`src/rtl/vend_pkg.sv`:
```
// Shared types for the vending credit controller: FSM states, coin codes and coin values.
package vend_pkg;

  typedef enum logic [1:0] {
    ST_IDLE    = 2'd0,
    ST_COLLECT = 2'd1,
    ST_VEND    = 2'd2,
    ST_CHANGE  = 2'd3
  } state_t;

  localparam logic [1:0] COIN_NONE = 2'b00;
  localparam logic [1:0] COIN_5    = 2'b01;
  localparam logic [1:0] COIN_10   = 2'b10;
  localparam logic [1:0] COIN_20   = 2'b11;

  localparam int unsigned COIN_VAL_W = 5;

  // Rupee value of a coin code; the illegal code is worth nothing.
  function automatic logic [COIN_VAL_W-1:0] coin_value(input logic [1:0] code);
    case (code)
      COIN_5:  return COIN_VAL_W'(5);
      COIN_10: return COIN_VAL_W'(10);
      COIN_20: return COIN_VAL_W'(20);
      default: return '0;
    endcase
  endfunction

endpackage

```
`src/rtl/vend_change_gen.sv`:
```
// Change datapath: next credit after a load or a paid-out coin, and the greedy coin to offer for it.
module vend_change_gen
  import vend_pkg::*;
#(
  parameter int unsigned CREDIT_W = 6
) (
  input  logic [CREDIT_W-1:0] credit,
  input  logic                load,
  input  logic [CREDIT_W-1:0] load_credit,
  input  logic                fire,
  input  logic [1:0]          coin,
  output logic [CREDIT_W-1:0] credit_nxt_c,
  output logic [1:0]          coin_nxt_c,
  output logic                empty_c
);

  always_comb begin
    credit_nxt_c = credit;
    if (load) begin
      credit_nxt_c = load_credit;
    end else if (fire) begin
      credit_nxt_c = credit - CREDIT_W'(coin_value(coin));
    end
  end

  // Greedy: Rs10 while at least 10 remains, then Rs5; credit is always a multiple of 5.
  always_comb begin
    coin_nxt_c = COIN_NONE;
    if (credit_nxt_c >= CREDIT_W'(10)) begin
      coin_nxt_c = COIN_10;
    end else if (credit_nxt_c != '0) begin
      coin_nxt_c = COIN_5;
    end
  end

  assign empty_c = (credit_nxt_c == '0);

endmodule

```
`src/rtl/vend_credit_fsm.sv`:
```
// Vending controller: collects coin credit, vends at PRICE, pays change one coin per handshake.
// Optional VEND_SALES_CNT_EN adds a saturating 16-bit sales_cnt output.
module vend_credit_fsm
  import vend_pkg::*;
#(
  parameter int unsigned PRICE    = 15,
  parameter int unsigned CREDIT_W = 6,
  parameter int unsigned TIMEOUT  = 200
) (
  input  logic                clk,
  input  logic                rst,
  input  logic                coin_valid,
  input  logic [1:0]          coin,
  input  logic                cancel,
  input  logic                chg_ready,
  output logic                dispense,
  output logic                coin_reject,
  output logic                chg_valid,
  output logic [1:0]          chg_coin,
  output logic                busy,
`ifdef VEND_SALES_CNT_EN
  output logic [15:0]         sales_cnt,
`endif
  output logic [CREDIT_W-1:0] credit
);

  localparam int unsigned TMO_W = $clog2(TIMEOUT);

  if ((PRICE % 5) != 0 || PRICE < 5) begin : g_bad_price
    $error("vend_credit_fsm: PRICE must be a multiple of 5 and >= 5");
  end
  if ((2 ** CREDIT_W) <= (PRICE + 15)) begin : g_bad_width
    $error("vend_credit_fsm: CREDIT_W too narrow for PRICE+15");
  end
  if (TIMEOUT < 2) begin : g_bad_timeout
    $error("vend_credit_fsm: TIMEOUT must be >= 2");
  end

  state_t              state;
  logic [TMO_W-1:0]    tmo_cnt;

  logic                coin_ok_c;
  logic [CREDIT_W-1:0] coin_val_c;
  logic [CREDIT_W-1:0] sum_c;
  logic [CREDIT_W-1:0] price_c;
  logic                tmo_hit_c;
  logic                chg_load_c;
  logic [CREDIT_W-1:0] load_credit_c;
  logic                chg_fire_c;
  logic [CREDIT_W-1:0] credit_nxt_c;
  logic [1:0]          coin_nxt_c;
  logic                empty_c;

  assign price_c    = CREDIT_W'(PRICE);
  assign coin_ok_c  = coin_valid && (coin != COIN_NONE);
  assign coin_val_c = CREDIT_W'(coin_value(coin));
  assign sum_c      = (state == ST_IDLE) ? coin_val_c : credit + coin_val_c;
  assign tmo_hit_c  = (tmo_cnt == TMO_W'(TIMEOUT - 1));
  assign chg_fire_c = (state == ST_CHANGE) && chg_valid && chg_ready;

  // Entering CHANGE loads either the post-vend remainder or the full credit being refunded.
  assign chg_load_c = (state == ST_VEND) ||
                      ((state == ST_COLLECT) && (cancel || (!coin_ok_c && tmo_hit_c)));
  assign load_credit_c = (state == ST_VEND) ? credit - price_c : credit;

  vend_change_gen #(
    .CREDIT_W (CREDIT_W)
  ) u_change_gen (
    .credit       (credit),
    .load         (chg_load_c),
    .load_credit  (load_credit_c),
    .fire         (chg_fire_c),
    .coin         (chg_coin),
    .credit_nxt_c (credit_nxt_c),
    .coin_nxt_c   (coin_nxt_c),
    .empty_c      (empty_c)
  );

  always_ff @(posedge clk) begin
    if (rst) begin
      state       <= ST_IDLE;
      tmo_cnt     <= '0;
      credit      <= '0;
      dispense    <= 1'b0;
      coin_reject <= 1'b0;
      chg_valid   <= 1'b0;
      chg_coin    <= COIN_NONE;
      busy        <= 1'b0;
    end else begin
      dispense    <= 1'b0;
      coin_reject <= 1'b0;
      case (state)
        ST_IDLE: begin
          if (coin_ok_c) begin
            credit  <= sum_c;
            tmo_cnt <= '0;
            busy    <= 1'b1;
            if (sum_c >= price_c) begin
              state    <= ST_VEND;
              dispense <= 1'b1;
            end else begin
              state <= ST_COLLECT;
            end
          end else begin
            coin_reject <= coin_valid;
          end
        end
        ST_COLLECT: begin
          if (cancel) begin
            state       <= ST_CHANGE;
            coin_reject <= coin_valid;
            chg_valid   <= 1'b1;
            chg_coin    <= coin_nxt_c;
          end else if (coin_ok_c) begin
            credit  <= sum_c;
            tmo_cnt <= '0;
            if (sum_c >= price_c) begin
              state    <= ST_VEND;
              dispense <= 1'b1;
            end
          end else begin
            coin_reject <= coin_valid;
            if (tmo_hit_c) begin
              state     <= ST_CHANGE;
              chg_valid <= 1'b1;
              chg_coin  <= coin_nxt_c;
            end else begin
              tmo_cnt <= tmo_cnt + TMO_W'(1);
            end
          end
        end
        ST_VEND: begin
          coin_reject <= coin_valid;
          credit      <= credit_nxt_c;
          if (empty_c) begin
            state <= ST_IDLE;
            busy  <= 1'b0;
          end else begin
            state     <= ST_CHANGE;
            chg_valid <= 1'b1;
            chg_coin  <= coin_nxt_c;
          end
        end
        ST_CHANGE: begin
          coin_reject <= coin_valid;
          if (chg_fire_c) begin
            credit <= credit_nxt_c;
            if (empty_c) begin
              state     <= ST_IDLE;
              busy      <= 1'b0;
              chg_valid <= 1'b0;
              chg_coin  <= COIN_NONE;
            end else begin
              chg_coin <= coin_nxt_c;
            end
          end
        end
        default: begin
          state <= ST_IDLE;
          busy  <= 1'b0;
        end
      endcase
    end
  end

`ifdef VEND_SALES_CNT_EN
  // Counts completed sales, holding at all-ones instead of wrapping.
  always_ff @(posedge clk) begin
    if (rst) begin
      sales_cnt <= '0;
    end else if (dispense && (sales_cnt != 16'hFFFF)) begin
      sales_cnt <= sales_cnt + 16'd1;
    end
  end
`endif

endmodule

```
`config.mk`:
```
export PLATFORM = asap7
export DESIGN_NAME = vend_credit_fsm
export DESIGN_NICKNAME = d
export VERILOG_FILES = /design/src/rtl/vend_pkg.sv /design/src/rtl/vend_change_gen.sv /design/src/rtl/vend_credit_fsm.sv
export SDC_FILE = /design/constraint.sdc
export NUM_CORES = 1
export LEC_CHECK = 0
export ABC_AREA = 1
export BUFFER_PORTS_ARGS = -buffer_cell BUFx4_ASAP7_75t_R
export CAP_MARGIN = 20
export CORE_ASPECT_RATIO = 1.25
export CORE_MARGIN = 1.2
export CORE_UTILIZATION = 60
export CORNER = TC
export CTS_CLUSTER_SIZE = 24
export DETAILED_ROUTE_END_ITERATION = 8
export PLACE_DENSITY = 0.88
export SLEW_MARGIN = 25
export SYNTH_ARGS = -nofsm -noshare
export SYNTH_HDL_FRONTEND = slang
export SYNTH_SLANG_ARGS = --single-unit
export TNS_END_PERCENT = 1
```
`constraint.sdc`:
```
# times in ps, capacitances in fF
create_clock -name clk -period 665 [get_ports clk]
set_clock_uncertainty 20 [all_clocks]
set_input_delay 33.25 -clock clk [delete_from_list [all_inputs] [get_ports clk]]
set_output_delay 33.25 -clock clk [all_outputs]
set_load 0.5 [all_outputs]
```
**Word-level counts from Yosys, hierarchy flattened**

Cells that the tools add are included.

- Add/sub/neg operators: 4
- Magnitude comparators: 2
- Equal/unequal tests: 20
- Mux-type cells: 54
- Reduce and logical (&&, ||, !) cells: 22

Operator list:

| operator | number |
|---|---|
| two-way mux 6 bit | 7 |
| two-way mux 2 bit | 16 |
| two-way mux 8 bit | 4 |
| one-hot mux 5 bit (3 select lines) | 2 |
| one-hot mux 6 bit (4 select lines) | 1 |
| one-hot mux 8 bit (2 select lines) | 1 |
| two-way mux 1 bit | 15 |
| equality test 2 bit, second input constant | 6 |
| >= comparator 6 x 4 -> 1 bit, second input constant | 2 |
| two-way mux 5 bit | 2 |
| inequality test 2 bit, second input constant | 5 |
| AND reduction 5 bit | 2 |
| inequality test 3 bit, second input constant | 3 |
| one-hot mux 1 bit (3 select lines) | 3 |
| adder 8 x 1 -> 8 bit, second input constant | 1 |
| equality test 8 bit, second input constant | 1 |
| one-hot mux 2 bit (4 select lines) | 1 |
| adder 6 x 5 -> 6 bit | 1 |
| equality test 2 x 1 -> 1 bit, second input constant | 3 |
| logical NOT 6 bit | 1 |
| one-hot mux 2 bit (3 select lines) | 1 |
| AND reduction 6 bit | 1 |
| nonzero test 3 bit | 2 |
| nonzero test 6 bit | 1 |
| other kinds (14) | 20 |

- Register bits after elaboration: 22
- Bits of input ports: 7
- Word-level logic and storage cells: 110

**Longest topological paths before layout**

- Depth in word-level cells: 18
- Gate-level depth with buffers: 16
- Mapped depth without buffers: 16

**By module**

From an unflattened synthesis, not the netlist that was laid out.

- Cell total of the unflattened synthesis: 325
- Area total of the unflattened synthesis: 35.954 µm²

Modules (own cells, without submodules):

| module | instances | cells an instance | area each (µm²) | sequential area each (µm²) |
|---|---|---|---|---|
| vend_credit_fsm | 1 | 247 | 27.585 | 6.415 |
| vend_change_gen | 1 | 78 | 8.369 | 0.000 |

**Least setup slack after synthesis**

No wires, ideal clock.

- Kind: reg2reg
- From: register credit[0]
- To: register state[1]
- Data arrival time: 383.7 ps
- Data required time: 624.2 ps
- Slack: 240.5 ps
- Cell stages (with the launch flop): 17
- Path buffers: 1
- Period minus slack after synthesis: 424.5 ps
- Cells stage by stage: DFFHQNx1 -> BUFx2 -> INVx3 -> NAND2x1 -> INVx1 -> OA21x2 -> FAx1 -> FAx1 -> INVx1 -> FAx1 -> AO21x1 -> INVx1 -> OA21x2 -> NAND2x1 -> OA21x2 -> OA21x2 -> AOI21x1

- Longest elaborated chain between the ends: 6
- Elaborated cells between the ends (all ways): 16
- Those cells by class: add/sub (3); order compare (1); eq/ne (2); mux (8); reduce/logical (2)

RTL lines:

| element | RTL line | text |
|---|---|---|
| start, declared | vend_credit_fsm.sv:24 | `output logic [CREDIT_W-1:0] credit` |
| start signal, assigned | vend_credit_fsm.sv:95 | `credit <= sum_c;` |
| start signal, assigned | vend_credit_fsm.sv:115 | `credit <= sum_c;` |
| start signal, assigned | vend_credit_fsm.sv:134 | `credit <= credit_nxt_c;` |
| adder 6 x 5 -> 6 bit, or another cell as far along | vend_credit_fsm.sv:57 | `assign sum_c = (state == ST_IDLE) ? coin_val_c : credit + coin_val_c;` |
| two-way mux 6 bit (on tied branches) | vend_credit_fsm.sv:57, vend_credit_fsm.sv:64, vend_change_gen.sv:21 |  |
| >= comparator 6 x 4 -> 1 bit / two-way mux 6 bit (equally long branches) | vend_credit_fsm.sv:98, vend_credit_fsm.sv:117, vend_change_gen.sv:19 |  |
| two-way mux 2 bit / logical NOT 6 bit (equally long branches) | vend_credit_fsm.sv:98, vend_change_gen.sv:36 |  |
| two-way mux 2 bit, or another cell as far along | vend_credit_fsm.sv:94 | `if (coin_ok_c) begin` |
| one-hot mux 2 bit (4 select lines) / AND reduction 5 bit (equally long branches) | -- |  |
| end signal, assigned | vend_credit_fsm.sv:99 | `state <= ST_VEND;` |
| end signal, assigned | vend_credit_fsm.sv:102 | `state <= ST_COLLECT;` |
| end signal, assigned | vend_credit_fsm.sv:118 | `state <= ST_VEND;` |
| end, declared | vend_credit_fsm.sv:39 | `state_t state;` |

Parallel ways exist; a longest one is shown, timed or not. The select of a mux whose other input is x is not followed.
A chain may end at the register's enable or synchronous reset.

**Worst setup path in the final report**

- From: register state[1]
- To: register chg_coin[1]

- Longest elaborated chain between the ends: 11
- Elaborated cells between the ends (all ways): 26
- Those cells by class: order compare (1); eq/ne (7); mux (11); reduce/logical (7)

RTL lines:

| element | RTL line | text |
|---|---|---|
| start signal, assigned | vend_credit_fsm.sv:81 | `state <= ST_IDLE;` |
| start signal, assigned | vend_credit_fsm.sv:99 |  |
| start signal, assigned | vend_credit_fsm.sv:102 |  |
| equality test 2 bit | vend_credit_fsm.sv:59, vend_credit_fsm.sv:92 |  |
| logical AND 1 bit (2 in series) | vend_credit_fsm.sv:59 | `assign chg_fire_c = (state == ST_CHANGE) && chg_valid && chg_ready;` |
| two-way mux 6 bit | vend_change_gen.sv:21 | `end else if (fire) begin` |
| two-way mux 6 bit | vend_change_gen.sv:19 | `if (load) begin` |
| >= comparator 6 x 4 -> 1 bit | vend_change_gen.sv:29 | `if (credit_nxt_c >= CREDIT_W'(10)) begin` |
| two-way mux 2 bit | vend_change_gen.sv:29 |  |
| two-way mux 2 bit | vend_credit_fsm.sv:123 | `if (tmo_hit_c) begin` |
| two-way mux 2 bit | vend_credit_fsm.sv:114 | `end else if (coin_ok_c) begin` |
| two-way mux 2 bit | vend_credit_fsm.sv:109 | `if (cancel) begin` |
| one-hot mux 2 bit (3 select lines) | vend_credit_fsm.sv:92 | `case (state)` |
| end signal, assigned | vend_credit_fsm.sv:113 | `chg_coin <= coin_nxt_c;` |
| end signal, assigned | vend_credit_fsm.sv:126 | `chg_coin <= coin_nxt_c;` |
| end signal, assigned | vend_credit_fsm.sv:141 | `chg_coin <= coin_nxt_c;` |
| end, declared | vend_credit_fsm.sv:19 | `output logic [1:0] chg_coin,` |

Parallel ways exist; a longest one is shown, timed or not. The select of a mux whose other input is x is not followed.

==> metrics.md <==
| Metric | Value |
|---|---|
| Largest family of logic cells by synthesized area | `simple AND/OR/NAND/NOR gates` |
| RSZ-0062 raised after global routing | `false` |
| Period utilization | `70.9%` |
| Post-CTS Resized | `0` |
| Residual DRC | `0` |
| CTS Buf Count | `3` |
| CP bufs+invs | `2` |
| Most frequent cells in the layout | `44 x INVx1, 32 x NAND2x1, 28 x NOR2x1` |
| First-pass GRT wire length | `957 microns` |
| Die Wd | `8.89 microns` |
| M3 wire length | `326 microns` |
| Clock Tree Buf Depth | `2` |
| Critical path's most frequent cell | `NOR2x2` |
| Proportion of layout cells with a drive suffix above 1 | `28.4%` |
| Ys flop type | `DFFHQNx1` |
| Gate Count Post-Synth | `282` |
| Xor-xnor portion of the synthesized cell area | `5.59%` |
| M4 Wirelength | `33 microns` |
| Crit path launch type | `register` |
| Slew headroom | `41.0%` |
| Final WS setup | `193 ps` |
| WP data arrival | `493 ps` |
| Status | `completed` |
| Pwr dens | `9950 nW/um^2` |
| Critical path class | `register to register` |
| Sink Count | `22` |
| Final count of negative-setup-slack endpoints | `0` |
| Async S/R FF share, synth | `0%` |
| CP max stage delay | `139 ps` |
| Min-Delay Path Class | `primary input to register` |
| Hold Path Depth | `4` |
| LEAKAGE | `29.1 nW` |
| Leading cell type in the layout, fill and taps excluded | `INVx1` |
| Largest area contributor in the synthesized netlist | `DFFHQNx1` |
| Die H | `10.5 microns` |
| Pin count of the biggest net entering global routing | `15` |
| Drt wl/cell | `1.59 microns` |
| Core ar. | `50.3 sq um` |
| Seq/Total Area, Yosys | `20.3%` |
| Port-buffer cells | `18` |
| DR pass1 iterations | `2` |
| Post-detail-place hpwl | `476 microns` |
| Max-Cap Viols | `0` |
| Crit path depth | `14` |
| CP max FO | `14` |
| Final-report hold violation count | `0` |
| Slowest cell on crit path | `DFFHQNx1` |
| Synth Register Bits | `22` |
| FF-to-FF setup slack | `193 ps` |
| Reg2Reg Depth | `14` |
| Top cells by area, synth | `DFFHQNx1 20%, NAND2x1 8.9%, OAI21x1 8.5%, NOR2x1 7.8%, AOI21x1 7.0%` |
| Final ANT Viol Nets | `0` |
| Syn Nets | `292` |
| GR Util All Layers | `7.82%` |
| Diode count | `0` |
| H-tree levels | `1` |
| Top cell type's share of synthesized area | `20.3%` |
| Simple-gate share of the synthesized area | `32.0%` |
| Die area | `93.4 sq um` |
| Ports | `19` |
| Syn Area/Cell | `0.112 sq um` |
| Fillers | `288` |
| Setup TNS | `0 ps` |
| Max Slew Vio Count | `0` |
| Hold_ws | `3.33 ps` |
| RD Place Congestion | `0.528` |
| Worst endpoint required time | `686 ps` |
| Root Driver | `BUFx2` |
| CP top delay family | `simple AND/OR/NAND/NOR gates` |
| VDD IR max | `0.00183 V` |
| Clock transition at the registers of the reported paths | `40 ps` |
| Vias in the first global route | `2211` |
| Post-Route WL | `568 microns` |
| Dpl ws | `195 ps` |
| Worst slew pin tran | `189 ps` |
| Initial core utilization | `62.7%` |
| Synth cell types | `31` |
| CTS tree | `done` |
| Cell Rows | `29` |
| Crit-path cells | `INVx11 > NOR2x2 > NAND2x2 > NAND2x2 > AOI21x1 > NAND2x1 > OAI21x1 > NAND3x1 > NOR2x2 > INVx3 > OAI21x1 > AOI21x1 > NOR2x1 > NOR2x2` |
| DR iter-0 viols | `27` |
| M2 wire length | `196 microns` |
| Clock period minus worst slack | `472 ps` |
| CP endpoint kind | `register` |
| Vias | `2263` |
| Overflow after GRT | `0` |
| Post-synthesis compound-gate area fraction | `28.6%` |
| Synthesized cell area | `31.6 sq um` |
| Adder-cell area share of the yosys netlist | `1.94%` |
| FMAX | `2120 MHz` |
| Skew-Pair Late Insertion Delay | `49 ps` |
| Final net count | `310` |
| Ys Warns | `1` |
| Vias per Instance | `6.34` |
| Layout overhead on the synthesized area | `9.88%` |
area by class of cell:
| type | count | area [sq um] | share of cell area [%] |
|---|---|---|---|
| flip-flops and latches | 22 | 6.42 | 18.5 |
| repair buffers | 21 | 2.06 | 5.93 |
| multi-input cells | 199 | 21.5 | 62.0 |
| well taps | 58 | 1.69 | 4.88 |
| inverters | 53 | 2.68 | 7.73 |
| clock buffers | 4 | 0.335 | 0.967 |
sequential cells by signal, indices dropped and copies added (netlist names):
register / count
dispense: 1
credit: 6
chg_coin: 2
state: 2
chg_valid: 1
tmo_cnt: 8
coin_reject: 1
busy: 1
per-layer routing:
metal  GRT usage (%)  vias up  share of wire (%)
M3              19.0       91                 57
M1                 -      927                  -
M2              15.0     1230                 35
M7                 0        -                  0
M4              1.42       15                5.8
M6                 0        0                  0
M5              1.72        0                1.9
where the power goes:
| group | leakage [nW] | switching (W) | internal, W |
|---|---|---|---|
| clock | 0.341 | 0.0000125 | 0.00000741 |
| sequential | 4.91 | 0.0000222 | 0.0000570 |
| combinational | 23.8 | 0.000142 | 0.000104 |
| total | 29.1 | 0.000177 | 0.000168 |
logic make-up (layout without fill, tap and decap cells):
kind of cell / count (synthesis) / after routing
and+or+nand+nor: 102 / 102
AOI/OAI and AO/OA: 83 / 83
buffers and inverters: 61 / 78
DFF: 22 / 22
xor gates and xnor gates: 11 / 11
adders and majority gates: 3 / 3
final timing paths:
kind                      startpoint                       end
max            state[1]$_SDFFE_PP0P_  chg_coin[1]$_SDFFE_PP0P_
min                              rst     state[0]$_SDFFE_PP0P_
max reg2reg    state[1]$_SDFFE_PP0P_  chg_coin[1]$_SDFFE_PP0P_
min reg2reg  tmo_cnt[7]$_SDFFE_PP0P_   tmo_cnt[7]$_SDFFE_PP0P_
cell usage after synthesis (all sizes together), types with 8 or more instances:
| cell | count |
|---|---|
| AND2 | 8 |
| OAI21 | 23 |
| NOR2 | 33 |
| BUF | 8 |
| OA21 | 15 |
| XOR2 | 8 |
| NAND2 | 37 |
| AND3 | 11 |
| AOI21 | 19 |
| DFFHQN | 22 |
| AO21 | 18 |
| INV | 53 |
stage by stage:
stage,util (%),instances,area (sq um),total power [W]
final,68.9,357,34.7,0.000345
after global routing,68.9,357,34.7,0.000359
after CTS,68.8,356,34.6,0.000345
after detailed placement,67.8,350,34.1,0.000326
after global placement,67.8,350,34.1,0.000323
after floorplan,-,282,31.6,0.000300
worst min-delay path: stages:
cell,delay (ps)
BUFx2,13
BUFx4,24
AO21x1,16
AOI21x1,8
repair_timing:
item,CTS,global route
setup endpoints to repair,0,0
hold buffers,2,1
hold endpoints to repair,5,1
setup buffers,0,0
Power figures use the tool's default switching activity.
